`config.mk`:
```
export PLATFORM = asap7
export DESIGN_NAME = lsu_mem_port
export DESIGN_NICKNAME = d
export VERILOG_FILES = /design/src/rtl/lsu_mem_port.sv
export SDC_FILE = /design/constraint.sdc
export NUM_CORES = 1
export LEC_CHECK = 0
export BUFFER_PORTS_ARGS = -buffer_cell BUFx2_ASAP7_75t_R
export CAP_MARGIN = 10
export CORE_MARGIN = 3
export CORE_UTILIZATION = 38
export CORNER = BC
export CTS_BUF_LIST = BUFx4_ASAP7_75t_R BUFx8_ASAP7_75t_R BUFx16f_ASAP7_75t_R
export DETAILED_ROUTE_END_ITERATION = 6
export PLACE_DENSITY = 0.67
export SYNTH_ARGS = -nofsm -noshare
export SYNTH_HDL_FRONTEND = slang
export SYNTH_SLANG_ARGS = --single-unit
```
`constraint.sdc`:
```
# times in ps, capacitances in fF
create_clock -name clk -period 490 [get_ports clk]
set_clock_uncertainty 10 [all_clocks]
set_input_delay 49 -clock clk [delete_from_list [all_inputs] [get_ports clk]]
set_output_delay 49 -clock clk [all_outputs]
set_load 2 [all_outputs]
```
`src/rtl/lsu_mem_port.sv`:
```
// Memory-stage load/store port: one word-wide bus transaction per request, with byte enables.
// Optional bus abort after MAX_WAIT cycles is enabled by defining LSU_TIMEOUT_EN.
module lsu_mem_port #(
    parameter int unsigned ADDR_W   = 32,
    parameter int unsigned MAX_WAIT = 15
) (
    input  logic              clk,
    input  logic              reset_n,
    input  logic              req_valid,
    input  logic              req_we,
    input  logic [1:0]        store_src,
    input  logic [2:0]        load_part,
    input  logic [ADDR_W-1:0] addr,
    input  logic [31:0]       wdata,
    output logic              stall,
    output logic [31:0]       rdata,
    output logic              rdata_valid,
    output logic              misalign,
    output logic              timeout,
    output logic              bus_valid,
    input  logic              bus_ready,
    output logic              bus_we,
    output logic [ADDR_W-1:0] bus_addr,
    output logic [3:0]        bus_be,
    output logic [31:0]       bus_wdata,
    input  logic              bus_rvalid,
    input  logic [31:0]       bus_rdata
);

    typedef enum logic [1:0] {StIdle, StAddr, StResp, StDone} state_e;

    localparam logic [1:0] SzByte = 2'd0;
    localparam logic [1:0] SzHalf = 2'd1;
    localparam logic [1:0] SzWord = 2'd2;

    state_e            state_q, state_d;
    logic [1:0]        off_q, size_q;
    logic              signed_q;
    logic              bus_we_q;
    logic [ADDR_W-1:0] bus_addr_q;
    logic [3:0]        bus_be_q;
    logic [31:0]       bus_wdata_q;
    logic [31:0]       rdata_q, rdata_d;

    logic              legal, aligned, accept, ld_signed, abort;
    logic [1:0]        size;
    logic [3:0]        be_new;
    logic [31:0]       wdata_new, lane, load_ext;

    // Request decode: size class, signedness, legality and alignment.
    always_comb begin
        legal     = 1'b1;
        size      = SzWord;
        ld_signed = 1'b0;
        if (req_we) begin
            case (store_src)
                2'b00:   size = SzWord;
                2'b01:   size = SzHalf;
                2'b10:   size = SzByte;
                default: legal = 1'b0;
            endcase
        end else begin
            case (load_part)
                3'b000: begin size = SzByte; ld_signed = 1'b1; end
                3'b001: begin size = SzHalf; ld_signed = 1'b1; end
                3'b010:  size = SzWord;
                3'b100:  size = SzByte;
                3'b101:  size = SzHalf;
                default: legal = 1'b0;
            endcase
        end
        case (size)
            SzByte:  aligned = 1'b1;
            SzHalf:  aligned = ~addr[0];
            default: aligned = (addr[1:0] == 2'b00);
        endcase
    end

    assign accept = (state_q == StIdle) && req_valid && legal && aligned;

    always_comb begin
        be_new    = 4'b1111;
        wdata_new = wdata;
        case (size)
            SzByte: begin
                be_new    = 4'b0001 << addr[1:0];
                wdata_new = {4{wdata[7:0]}};
            end
            SzHalf: begin
                be_new    = 4'b0011 << {addr[1], 1'b0};
                wdata_new = {2{wdata[15:0]}};
            end
            default: ;
        endcase
    end

    assign lane = bus_rdata >> {off_q, 3'b000};

    always_comb begin
        load_ext = lane;
        case (size_q)
            SzByte:  load_ext = {{24{signed_q & lane[7]}}, lane[7:0]};
            SzHalf:  load_ext = {{16{signed_q & lane[15]}}, lane[15:0]};
            default: load_ext = lane;
        endcase
    end

`ifdef LSU_TIMEOUT_EN
    localparam int unsigned CntW = $clog2(MAX_WAIT + 1);

    logic [CntW-1:0] cnt_q, cnt_d;

    // Abort once MAX_WAIT cycles have already been spent in the current wait state.
    assign abort = ((state_q == StAddr) || (state_q == StResp)) &&
                   (cnt_q == CntW'(MAX_WAIT));

    always_comb begin
        cnt_d = cnt_q;
        if (state_d != state_q) begin
            cnt_d = '0;
        end else if ((state_q == StAddr) || (state_q == StResp)) begin
            cnt_d = cnt_q + 1'b1;
        end
    end

    always_ff @(posedge clk) begin
        if (!reset_n) begin
            cnt_q <= '0;
        end else begin
            cnt_q <= cnt_d;
        end
    end
`else
    assign abort = 1'b0;
`endif

    always_comb begin
        state_d = state_q;
        rdata_d = rdata_q;
        unique case (state_q)
            StIdle: begin
                if (accept) state_d = StAddr;
            end
            StAddr: begin
                if (abort) begin
                    rdata_d = '0;
                    state_d = StDone;
                end else if (bus_ready) begin
                    state_d = bus_we_q ? StDone : StResp;
                end
            end
            StResp: begin
                if (bus_rvalid) begin
                    rdata_d = load_ext;
                    state_d = StDone;
                end else if (abort) begin
                    rdata_d = '0;
                    state_d = StDone;
                end
            end
            StDone: state_d = StIdle;
            default: state_d = StIdle;
        endcase
    end

    always_ff @(posedge clk) begin
        if (!reset_n) begin
            state_q     <= StIdle;
            off_q       <= '0;
            size_q      <= '0;
            signed_q    <= 1'b0;
            bus_we_q    <= 1'b0;
            bus_addr_q  <= '0;
            bus_be_q    <= '0;
            bus_wdata_q <= '0;
            rdata_q     <= '0;
        end else begin
            state_q <= state_d;
            rdata_q <= rdata_d;
            if (accept) begin
                off_q       <= addr[1:0];
                size_q      <= size;
                signed_q    <= ld_signed;
                bus_we_q    <= req_we;
                bus_addr_q  <= {addr[ADDR_W-1:2], 2'b00};
                bus_be_q    <= be_new;
                bus_wdata_q <= wdata_new;
            end
        end
    end

    assign stall       = (state_q == StAddr) || (state_q == StResp) || accept;
    assign misalign    = (state_q == StIdle) && req_valid && !(legal && aligned);
    assign timeout     = abort;
    assign bus_valid   = (state_q == StAddr) && !abort;
    assign bus_we      = bus_we_q;
    assign bus_addr    = bus_addr_q;
    assign bus_be      = bus_be_q;
    assign bus_wdata   = bus_wdata_q;
    assign rdata       = rdata_q;
    assign rdata_valid = (state_q == StDone) && !bus_we_q;

endmodule

```
Yosys cells after proc, flatten, opt, wreduce, memory -nomap -nowiden
Cells that the tools add are included.
- add/subtract/negate cells: 0
- multiply operators: 0
- div/mod/pow operators: 0
- order comparisons: 0
- eq/ne operators: 14
- shifts and indexed selects: 3
- muxes and demuxes: 18
- bitwise gates (word level): 3
- reduce and logical (&&, ||, !) cells: 23
- operator list (cell ; number):
    case mux 32 bit (2 select lines) ; 2
    two-way mux 32 bit ; 1
    right shift 32 x 5 -> 32 bit ; 1
    zero test 2 bit ; 5
    equality test 2 x 1 -> 1 bit, second input constant ; 4
    two-way mux 2 bit ; 4
    case mux 2 bit (2 select lines) ; 2
    case mux 2 bit (4 select lines) ; 1
    case mux 4 bit (2 select lines) ; 1
    equality test 2 bit, second input constant ; 3
    equality test 3 bit, second input constant ; 2
    logical AND 1 bit ; 6
    two-way mux 1 bit ; 6
    inequality test 2 bit, second input constant ; 3
    OR reduction 2 bit ; 3
    OR reduction 5 bit ; 1
    left shift 1 x 2 -> 4 bit, first input constant ; 1
    left shift 2 x 2 -> 4 bit, first input constant ; 1
    equality test 3 x 1 -> 1 bit, second input constant ; 1
    equality test 3 x 2 -> 1 bit, second input constant ; 1
    zero test 3 bit ; 1
    AND reduction 3 bit ; 1
    OR reduction 3 bit ; 1
    AND 1 bit ; 2
    5 further kinds ; 7
- flip-flop bits (word level): 106
- bits in latches: 0
- bits in writable memories: 0
- memory bits (read-only): 0
- input bits: 107
- output and inout port bits: 106
- word-level logic and storage cells: 70
- memories kept: 0

Longest topological paths before layout
Gate-level depths: netlist (run 1).
- word-level depth: 9
- gate-level depth with buffers: 9
- depth with buffers taken out: 5

Worst setup path after synthesis (run 1)
OpenSTA, ideal clock, no wires.
- path type: input to output
- from: input req_we
- to: output misalign
- arrival time: 196.5 ps
- required time: 431.0 ps
- path slack: 234.5 ps
- cell stages on the path: 7
- path buffers: 3
- path through: BUFx6f -> OR3x1 -> OA31x2 -> OA31x2 -> BUFx6f -> BUFx2 -> OA21x2
- longest elaborated chain between the ends: 6
- elaborated cells on any way between the ends: 8
- classes of those cells: eq/ne: 1; mux: 3; reduce/logical: 4
- RTL lines (what ; RTL line ; RTL):
    start, declared ; 10 ; input logic req_we,
    two-way mux 2 bit ; 55 ; if (req_we) begin
    equality test 2 x 1 -> 1 bit or zero test 2 bit (tied branches) ; 72 ; case (size)
    case mux 1 bit (2 select lines) ; 72 ;
    logical AND 1 bit * ; 193 ; assign misalign = (state_q == StIdle) && req_valid && !(legal && aligned);
    zero test 1 bit * ; 193 ;
    logical AND 1 bit * ; 193 ;
    end, declared ; 18 ; output logic misalign,
Every way passes the cells marked *; elsewhere a longest branch is shown, timed or not.

Worst setup path in the final report (run 1)
Same ends and word-level chain as after synthesis.

==> flow_summary.yaml, run 1 <==
routing:
  drt_iter0_drc: 258
  postRouteAntennaNets: 0
  wl_per_cell_um: 2.66
  drc: 0
  m2_length_um: 919
  route.m4.wl_um: 401
  vias: 6647
  vias_per_cell: 6.95
  m3WireLength_um: 995
  drt_first_pass_iters: 3
  routed_wl_mm: 2.55
clock_network:
  root_buffer: "BUFx4"
  post_cts_resized: 0
  cts_made_buffers: 9
  clk_latency_ps: 53
  numClockSinks: 106
  cts_setup_buffers: 0
  clockBufferDepth: 2
  cts_tree: "done"
  hold_buffers: 0
  clk_pin_slew_ps: 28
  cts_max_level: 3
die:
  rows: 53
  die_y_um: 20.8
  initial_utilization_pct: 39.4
  die_w_um: 20.8
  core_um2: 211
  io-pin-count: 213
  die-area_um2: 432
worst_setup_path:
  arrival_ps: 266
  r2r-start: "state_q[1]"
  startpoint: "req_we"
  cpPeakStageDelay_ps: 52
  start_kind: "input port"
  critPathTopFamily: "buffers and inverters"
  crit_chain: "BUFx2 > INVx2 > OA31x2 > OA31x2 > BUFx3 > OA21x2 > BUFx2"
  worst-endpoint-required_ps: 431
  path_class: "input port to output port"
  cp-end-kind: "output port"
  crit_slowest_cell: "BUFx3"
  crit_buf_inv: 4
  critPathMaxFanout: 70
yosys:
  synthTopCellsByArea: "DFFHQNx1 (37%), OA211x2 (11%), OA21x2 (9.1%)"
  synth_ff_type: "DFFHQNx1"
  ys_ff_latch: 106
  syn_area_um2: 83.1
  yosysMostFrequentCell: "INVx1"
  synthTopCellsByCount: "INVx1 (123), DFFHQNx1 (106), OA211x2 (75)"
  synth_cell_types: 30
  yosys.area.top_type: "DFFHQNx1"
  async_reset_ff_share_pct: 0
  yosys_warnings: 1
  synth_cells: 677
  avgSynthCellArea_um2: 0.123
  synthDominantCellAreaShare_pct: 37.2
  yosysSeqAreaShare_pct: 37.2
sta:
  rsz0062_at_grt: "no"
  post-route-period-util_pct: 66.3
  setup_slack_ps: 165
  setup_violations: 0
  slew_headroom_pct: 27.3
  layout_min_cycle_time_ps: 325
  drv_slew: 0
  worstMarginPinSlew_ps: 233
  max_freq_mhz: 3080
  hold_viol: 0
  fin_tns_setup_ps: 0
placed_design:
  preCtsSetupSlack_ps: 163
  dp_hpwl_mm: 1.97
  place.gp.congestion: 0.546
  dp.cells: 941
  port_buffers: 209
grt:
  grt_overflow: 0
  grt_pass1_wl_mm: 3.69
  grt_max_degree: 84
  grt_pass1_vias: 6180
  grt_use_total_pct: 6.92
finish:
  drive_gt1_share_pct: 49.5
  instances_no_fill: 957
  diodes: 0
  finalNetCount: 953
  nFillCells: 1212
  syn2layout_area_growth_pct: 19.7
power:
  leakagePower_uw: 0.0611
  powerDensity_nw_per_um2: 8380
  peakVddDrop_uv: 2120
hold_path:
  hold_path_class: "input port to flop"
  hp-start: "wdata[29]"
status:
  outcome: "finished clean"
job:
  cap_violations: 0
[worst paths after layout]
| kind | end | slack (ps) | depth (start not counted) |
|---|---|---|---|
| hold / removal | bus_wdata[29] | 4 | 3 |
| setup reg to reg | bus_wdata[4] | 215 | 6 |
| setup / recovery | misalign | 165 | 7 |
| hold reg to reg | bus_wdata[12] | 38 | 2 |
[sequential cells by signal, indices dropped and copies added (netlist names)]
name,cells
bus_be,4
bus_wdata,32
rdata,32
state_q,2
bus_we,1
off_q,2
signed_q,1
size_q,2
bus_addr,30
[kinds of logic after synthesis]
kind of cell | synth area share, %
and+or+nand+nor | 12.7
other | 0.0526
buffers and inverters | 12.4
xor gates and xnor gates | 0.193
DFF | 37.2
AOI/OAI and AO/OA | 37.5
[stage by stage]
| step | util, % | area [um^2] | total power (uW) | hold WS (ps) |
|---|---|---|---|---|
| global placement | 46.1 | 97.2 | 645 | 36.8 |
| CTS | 47.1 | 99.5 | 839 | 2.02 |
| global route | 47.1 | 99.5 | 860 | 1.08 |
| detailed placement | 46.1 | 97.2 | 645 | 36.9 |
| floorplan | - | 83.2 | 581 | 36.1 |
| finish | 47.1 | 99.5 | 833 | 4.33 |
[layout by cell type (no fill, tap or decap), types with 10 or more instances in the layout]
| master | synthesis | routed |
|---|---|---|
| AO22x1 | 10 | 10 |
| OA211x2 | 75 | 75 |
| AOI211x1 | 24 | 24 |
| AOI21x1 | 18 | 18 |
| DFFHQNx1 | 106 | 106 |
| OR3x1 | 46 | 46 |
| OA21x2 | 74 | 74 |
| INVx1 | 123 | 123 |
| AND2x2 | 31 | 31 |
| NOR2x1 | 15 | 14 |
| BUFx2 | 49 | 209 |
| AO21x1 | 45 | 45 |
[worst min-delay path: stages]
cell	delay (ps)
BUFx2	11
AOI21x1	7
AOI211x1	12
[per-layer routing]
metal | global-route usage (%) | up-vias | share of wire (%)
M2 | 14.2 | 3456 | 36
M6 | 0 | 0 | 0
M1 | - | 2653 | -
M4 | 5.07 | 133 | 16
M3 | 11.2 | 405 | 39
M7 | 0 | - | 0
M5 | 4.03 | 0 | 9.1
[layout make-up]
type                            instances  area, um^2  share of cell area, %
Clock buffer                            9       0.919                  0.924
Clock inverter                          7        1.28                   1.29
Inverter                              124        5.44                   5.47
Multi-Input combinational cell        387        41.9                   42.1
Sequential cell                       106        30.9                   31.1
Tap cell                              106        3.09                   3.11
Tie cell                                3       0.131                  0.132
Timing Repair Buffer                  215        15.8                   15.8
[power by group]
group | internal (uW) | switching (uW) | leakage, uW | total [uW]
sequential | 367 | 13.0 | 0.0173 | 380
clock | 62.3 | 140 | 0.00151 | 202
combinational | 120 | 130 | 0.0423 | 250
total | 550 | 283 | 0.0611 | 833
No activity file was read; power rests on OpenSTA's default activity.
==> run 2: changes to the inputs <==
--- a/config.mk
+++ b/config.mk
@@ -5,6 +5,7 @@
 export SDC_FILE = /design/constraint.sdc
 export NUM_CORES = 1
 export LEC_CHECK = 0
+export ABC_AREA = 1
 export BUFFER_PORTS_ARGS = -buffer_cell BUFx2_ASAP7_75t_R
 export CAP_MARGIN = 10
 export CORE_MARGIN = 3
@@ -12,7 +13,7 @@
 export CORNER = BC
 export CTS_BUF_LIST = BUFx4_ASAP7_75t_R BUFx8_ASAP7_75t_R BUFx16f_ASAP7_75t_R
 export DETAILED_ROUTE_END_ITERATION = 6
-export PLACE_DENSITY = 0.67
+export PLACE_DENSITY = 0.66
 export SYNTH_ARGS = -nofsm -noshare
 export SYNTH_HDL_FRONTEND = slang
 export SYNTH_SLANG_ARGS = --single-unit
==> constraint.sdc (replaced) <==
# times in ps, capacitances in fF
create_clock -name clk -period 311 [get_ports clk]
set_clock_uncertainty 10 [all_clocks]
set_input_delay 31.1 -clock clk [delete_from_list [all_inputs] [get_ports clk]]
set_output_delay 31.1 -clock clk [all_outputs]
set_load 2 [all_outputs]
==> flow_summary.yaml, run 2 <==
yosys:
  synth_comb_area_leader: "compound AO/OA/AOI/OAI gates"
  syn_area_um2: 93.8
  synth-compound-area-share_pct: 29.2
  async_reset_ff_share_pct: 0
  synth_fa_ha_area_share_pct: 0
  avgSynthCellArea_um2: 0.117
  synthDominantCellAreaShare_pct: 32.9
  yosys_warnings: 1
  synth_ff_type: "DFFHQNx1"
  synth_cells: 800
  yosys.area.top_type: "DFFHQNx1"
  synth_cell_types: 27
  yosysSeqAreaShare_pct: 32.9
  ys_ff_latch: 106
  synth_xor_area_share_pct: 0.357
  synthSimpleGateAreaFrac_pct: 24.6
  synthTopCellsByArea: "DFFHQNx1 (33%), NOR2x1 (12%), OAI21x1 (11%)"
  synthTopCellsByCount: "INVx1 (137), NOR2x1 (134), DFFHQNx1 (106)"
  yosysMostFrequentCell: "INVx1"
worst_setup_path:
  crit_chain: "AND3x1 > NAND3x1 > INVx1 > OAI21x1 > BUFx3 > NAND2x1 > BUFx2"
  r2r-start: "off_q[1]"
  cp-end-kind: "output port"
  critPathMaxFanout: 11
  worst-endpoint-required_ps: 270
  cpPeakStageDelay_ps: 52
  reg2reg_to: "rdata[17]"
  r2r_slack_ps: 76
  cp.depth: 7
  start_kind: "flop"
  critPathTopFamily: "buffers and inverters"
  arrival_ps: 224
  timing.critical_path.to: "stall"
  crit_buf_inv: 3
  crit_slowest_cell: "DFFHQNx1"
  startpoint: "state_q[0]"
  rr_worst_depth: 6
  path_class: "flop to output port"
clock_network:
  numClockSinks: 106
  root_buffer: "BUFx4"
  cts_tree: "done"
  post_cts_resized: 0
  cts_max_level: 3
  clockBufferDepth: 2
  clk_latency_ps: 50
  clk_pin_slew_ps: 24
  cts_made_buffers: 9
sta:
  rsz0062_at_grt: "no"
  drv_slew: 0
  worstMarginPinSlew_ps: 267
  layout_min_cycle_time_ps: 265
  hold_viol: 0
  post-route-period-util_pct: 85.4
  max_freq_mhz: 3770
  fin_tns_setup_ps: 0
  slew_headroom_pct: 16.4
  setup_violations: 0
  holdWs_ps: 2.11
routing:
  route.m4.wl_um: 359
  drt_iter0_drc: 165
  postRouteAntennaNets: 0
  drt_first_pass_iters: 6
  m3WireLength_mm: 1.19
  wl_per_cell_um: 2.17
  vias: 7492
  routed_wl_mm: 2.66
  vias_per_cell: 6.10
  drc: 0
  m2_length_um: 926
hold_path:
  hold_path_class: "input port to flop"
finish:
  drive_gt1_share_pct: 38.6
  final_cell_mix: "BUFx2 (336), INVx1 (137), NOR2x1 (134)"
  finalNetCount: 1216
  diodes: 0
  syn2layout_area_growth_pct: 28.0
  layout_commonest_cell: "BUFx2"
  utilization_pct: 49.9
power:
  powerDensity_nw_per_um2: 12000
  leakagePower_uw: 0.0727
  peakVddDrop_uv: 4160
die:
  core_um2: 241
  die_y_um: 21.7
  die-area_um2: 471
  rows: 57
  die_w_um: 21.7
  io-pin-count: 213
  initial_utilization_pct: 38.9
placed_design:
  port_buffers: 209
  place.gp.congestion: 0.540
  dp_hpwl_mm: 2.11
job:
  cap_violations: 0
grt:
  grt_max_degree: 63
  grt_use_total_pct: 6.70
  grt_pass1_vias: 7179
  grt_overflow: 0
  grt_pass1_wl_mm: 4.00
status:
  outcome: "finished clean"
run 2: cell types whose count changed in the layout (fill, tap and decap cells not counted), sizes merged, moves of 15 or more:
cell | before | now
AO21 | 45 | 30
NOR2 | 15 | 137
OR3 | 46 | 0
BUF | 224 | 365
NAND2 | 9 | 79
OAI21 | 7 | 85
OA211 | 75 | 1
AOI211 | 24 | 0
OA21 | 74 | 40
AOI21 | 18 | 80
AND2 | 31 | 13
run 2: cell type report:
class / count / area [um^2]
timing repair buffer: 353 / 26.4
clock buffer: 12 / 1.66
multi-input combinational: 499 / 50.8
clock inverter: 4 / 0.860
tie: 3 / 0.131
sequential: 106 / 30.9
inverter: 137 / 5.99
fill: 1315 / 121
tap: 114 / 3.32
run 2: kinds of logic after synthesis:
kind of cell,count (synthesis)
DFF,106
AOI/OAI and AO/OA,245
buffers and inverters,194
xor gates and xnor gates,2
and+or+nand+nor,252
other,1
run 2: worst min-delay path, cell delays in order:
cell and delay, ps:
BUFx2 11, NAND2x1 9, OAI21x1 7, NAND2x1 10
AOI21x1 8
run 2: through the flow:
stage                     worst slack [ps]  std cells  cell area (um^2)  total power (uW)
after global placement                56.8       1085               108              1090
after global routing                  33.5       1228               120              1490
after detailed placement              53.7       1085               108              1090
final                                 45.5       1228               120              1450
after CTS                             41.5       1227               120              1460
after floorplan                        103        802              93.9               988
run 2: worst min-delay path by stage:
stage	depth (start not counted)	end	startpoint	slack, ps
floorplan	2	bus_wdata[7]	wdata[7]	24
global placement	2	rdata[19]	rdata[19]	35
detailed placement	2	rdata[27]	rdata[27]	35
CTS	4	rdata[12]	bus_rdata[20]	0.5
global route	4	rdata[13]	bus_rdata[13]	0.3
finish	5	bus_wdata[22]	wdata[22]	2
run 2: metal layers:
metal | global-route usage [%] | up-vias | part of all wire [%]
M7 | 0 | - | 0
M4 | 4.26 | 134 | 13
M6 | 0 | 0 | 0
M2 | 13.0 | 3827 | 35
M5 | 3.18 | 0 | 7.2
M3 | 12.5 | 427 | 45
M1 | - | 3104 | -
run 2: report_power, final:
group          internal (uW)  switching (uW)  total, uW
sequential               581            16.5        598
clock                    147             194        341
combinational            213             294        508
total                    942             505       1450
run 2: what timing repair did:
action,4_1_cts,5_1_grt
setup buffers,0,0
endpoints found under the setup margin,0,0
hold buffers,126,1
endpoints found under the hold margin,83,1
==> run 3: changes to the inputs <==
--- a/config.mk
+++ b/config.mk
@@ -6,14 +6,16 @@
 export NUM_CORES = 1
 export LEC_CHECK = 0
 export ABC_AREA = 1
-export BUFFER_PORTS_ARGS = -buffer_cell BUFx2_ASAP7_75t_R
+export BUFFER_PORTS_ARGS = -buffer_cell BUFx4_ASAP7_75t_R
 export CAP_MARGIN = 10
+export CELL_PAD_IN_SITES_DETAIL_PLACEMENT = 1
+export CELL_PAD_IN_SITES_GLOBAL_PLACEMENT = 1
 export CORE_MARGIN = 3
 export CORE_UTILIZATION = 38
 export CORNER = BC
 export CTS_BUF_LIST = BUFx4_ASAP7_75t_R BUFx8_ASAP7_75t_R BUFx16f_ASAP7_75t_R
 export DETAILED_ROUTE_END_ITERATION = 6
-export PLACE_DENSITY = 0.66
+export PLACE_DENSITY = 0.81
 export SYNTH_ARGS = -nofsm -noshare
 export SYNTH_HDL_FRONTEND = slang
 export SYNTH_SLANG_ARGS = --single-unit
==> flow_summary.yaml, run 3 (same netlist as run 2, synthesis figures left out) <==
die:
  die_y_um: 21.7
  rows: 57
  core_um2: 241
  die_w_um: 21.7
  io-pin-count: 213
  initial_utilization_pct: 38.9
  die-area_um2: 471
clock_network:
  numClockSinks: 106
  post_cts_resized: 0
  root_buffer: "BUFx4"
  cts_max_level: 3
  clk_pin_slew_ps: 25
  hold_buffers: 93
  clk_latency_ps: 51
  cts_made_buffers: 9
  cts_tree: "done"
  clockBufferDepth: 2
  cts_setup_buffers: 0
sta:
  slew_headroom_pct: 30.1
  setup_violations: 0
  post-route-period-util_pct: 80.2
  fin_tns_setup_ps: 0
  drv_slew: 0
  worstMarginPinSlew_ps: 224
  layout_min_cycle_time_ps: 249
  rsz0062_at_grt: "no"
  hold_viol: 0
  max_freq_mhz: 4010
routing:
  m2_length_um: 971
  postRouteAntennaNets: 0
  wl_per_cell_um: 2.41
  vias_per_cell: 6.22
  drt_first_pass_iters: 4
  vias: 7447
  drt_iter0_drc: 80
  m3WireLength_mm: 1.35
  route.m4.wl_um: 363
  routed_wl_mm: 2.89
  drc: 0
finish:
  instances_no_fill: 1198
  diodes: 0
  layout_commonest_cell: "BUFx4"
  stdcell_area_um2: 123
  syn2layout_area_growth_pct: 31.3
  finalNetCount: 1186
  final_cell_mix: "BUFx4 (218), INVx1 (137), NOR2x1 (134)"
  drive_gt1_share_pct: 36.9
worst_setup_path:
  reg2reg_to: "rdata[13]"
  arrival_ps: 208
  r2r-start: "off_q[0]"
  startpoint: "state_q[0]"
  worst-endpoint-required_ps: 270
  critPathMaxFanout: 6
  rr_worst_depth: 7
  start_kind: "flop"
  r2r_slack_ps: 76
  path_class: "flop to output port"
  cp-end-kind: "output port"
status:
  outcome: "finished clean"
hold_path:
  min_to: "bus_wdata[7]"
  hold_path_class: "input port to flop"
  hold_depth: 4
  hp-start: "wdata[7]"
placed_design:
  dp_hpwl_mm: 2.25
  placed_area_um2: 114
  dp.cells: 1087
  port_buffers: 209
  place.gp.congestion: 0.529
grt:
  grt_pass1_wl_mm: 4.34
  grt_pass1_vias: 7552
  grt_overflow: 0
  grt_max_degree: 66
  grt_use_total_pct: 7.28
power:
  p_total_uw: 1450
  peakVddDrop_uv: 3050
  powerDensity_nw_per_um2: 11800
  leakagePower_uw: 0.0777
job:
  cap_violations: 0
run 3: cell types whose count changed in the layout (fill, tap and decap cells not counted), moves of 2 or more:
cell,previous run,this run
BUFx2,336,95
BUFx4,10,218
BUFx16f,2,0
BUFx3,14,16
CKINVDCx6p67,2,0
INVx6,0,2
run 3: stage by stage:
stage	utilization, %	worst slack [ps]	hold slack, ps
global placement	47.4	63.0	35.1
finish	51.1	61.7	1.97
global route	51.1	52.6	0.0208
CTS	51.1	59.0	0.0814
floorplan	-	103	24.1
detailed placement	47.4	60.9	35.3
run 3: worst max-delay path: stages (launching register included):
cell and delay (ps):
DFFHQNx1 51, AND3x1 27, NAND3x1 12, INVx1 11, OAI21x1 21, NAND2x1 13, BUFx4 21
run 3: cell type report:
class	count	area, um^2
Fill cell	1767	118
Multi-Input combinational cell	499	50.8
Sequential cell	106	30.9
Timing Repair Buffer	323	30.1
Inverter	137	5.99
Tap cell	114	3.32
Clock buffer	10	1.09
Clock inverter	6	0.860
Tie cell	3	0.131
run 3: how the worst max path moves through the flow:
stage | to | slack (ps) | cells past startpoint
6_report | stall | 62 | 6
5_1_grt | stall | 53 | 6
4_1_cts | stall | 59 | 6
3_5_place_dp | bus_addr[9] | 61 | 9
3_3_place_gp | bus_addr[11] | 63 | 9
2_1_floorplan | stall | 103 | 9
run 3: per-layer routing:
layer / global-route usage (%) / share of wire [%]
M7: 0 / 0
M5: 3.22 / 7.1
M6: 0 / 0
M2: 13.2 / 34
M3: 14.4 / 47
M4: 4.85 / 13
run 3: power breakdown:
group          leakage, uW  internal, uW  switching, uW  total (uW)
Clock              0.00141           103            203         306
Sequential          0.0173           581           17.8         599
Combinational       0.0590           248            295         543
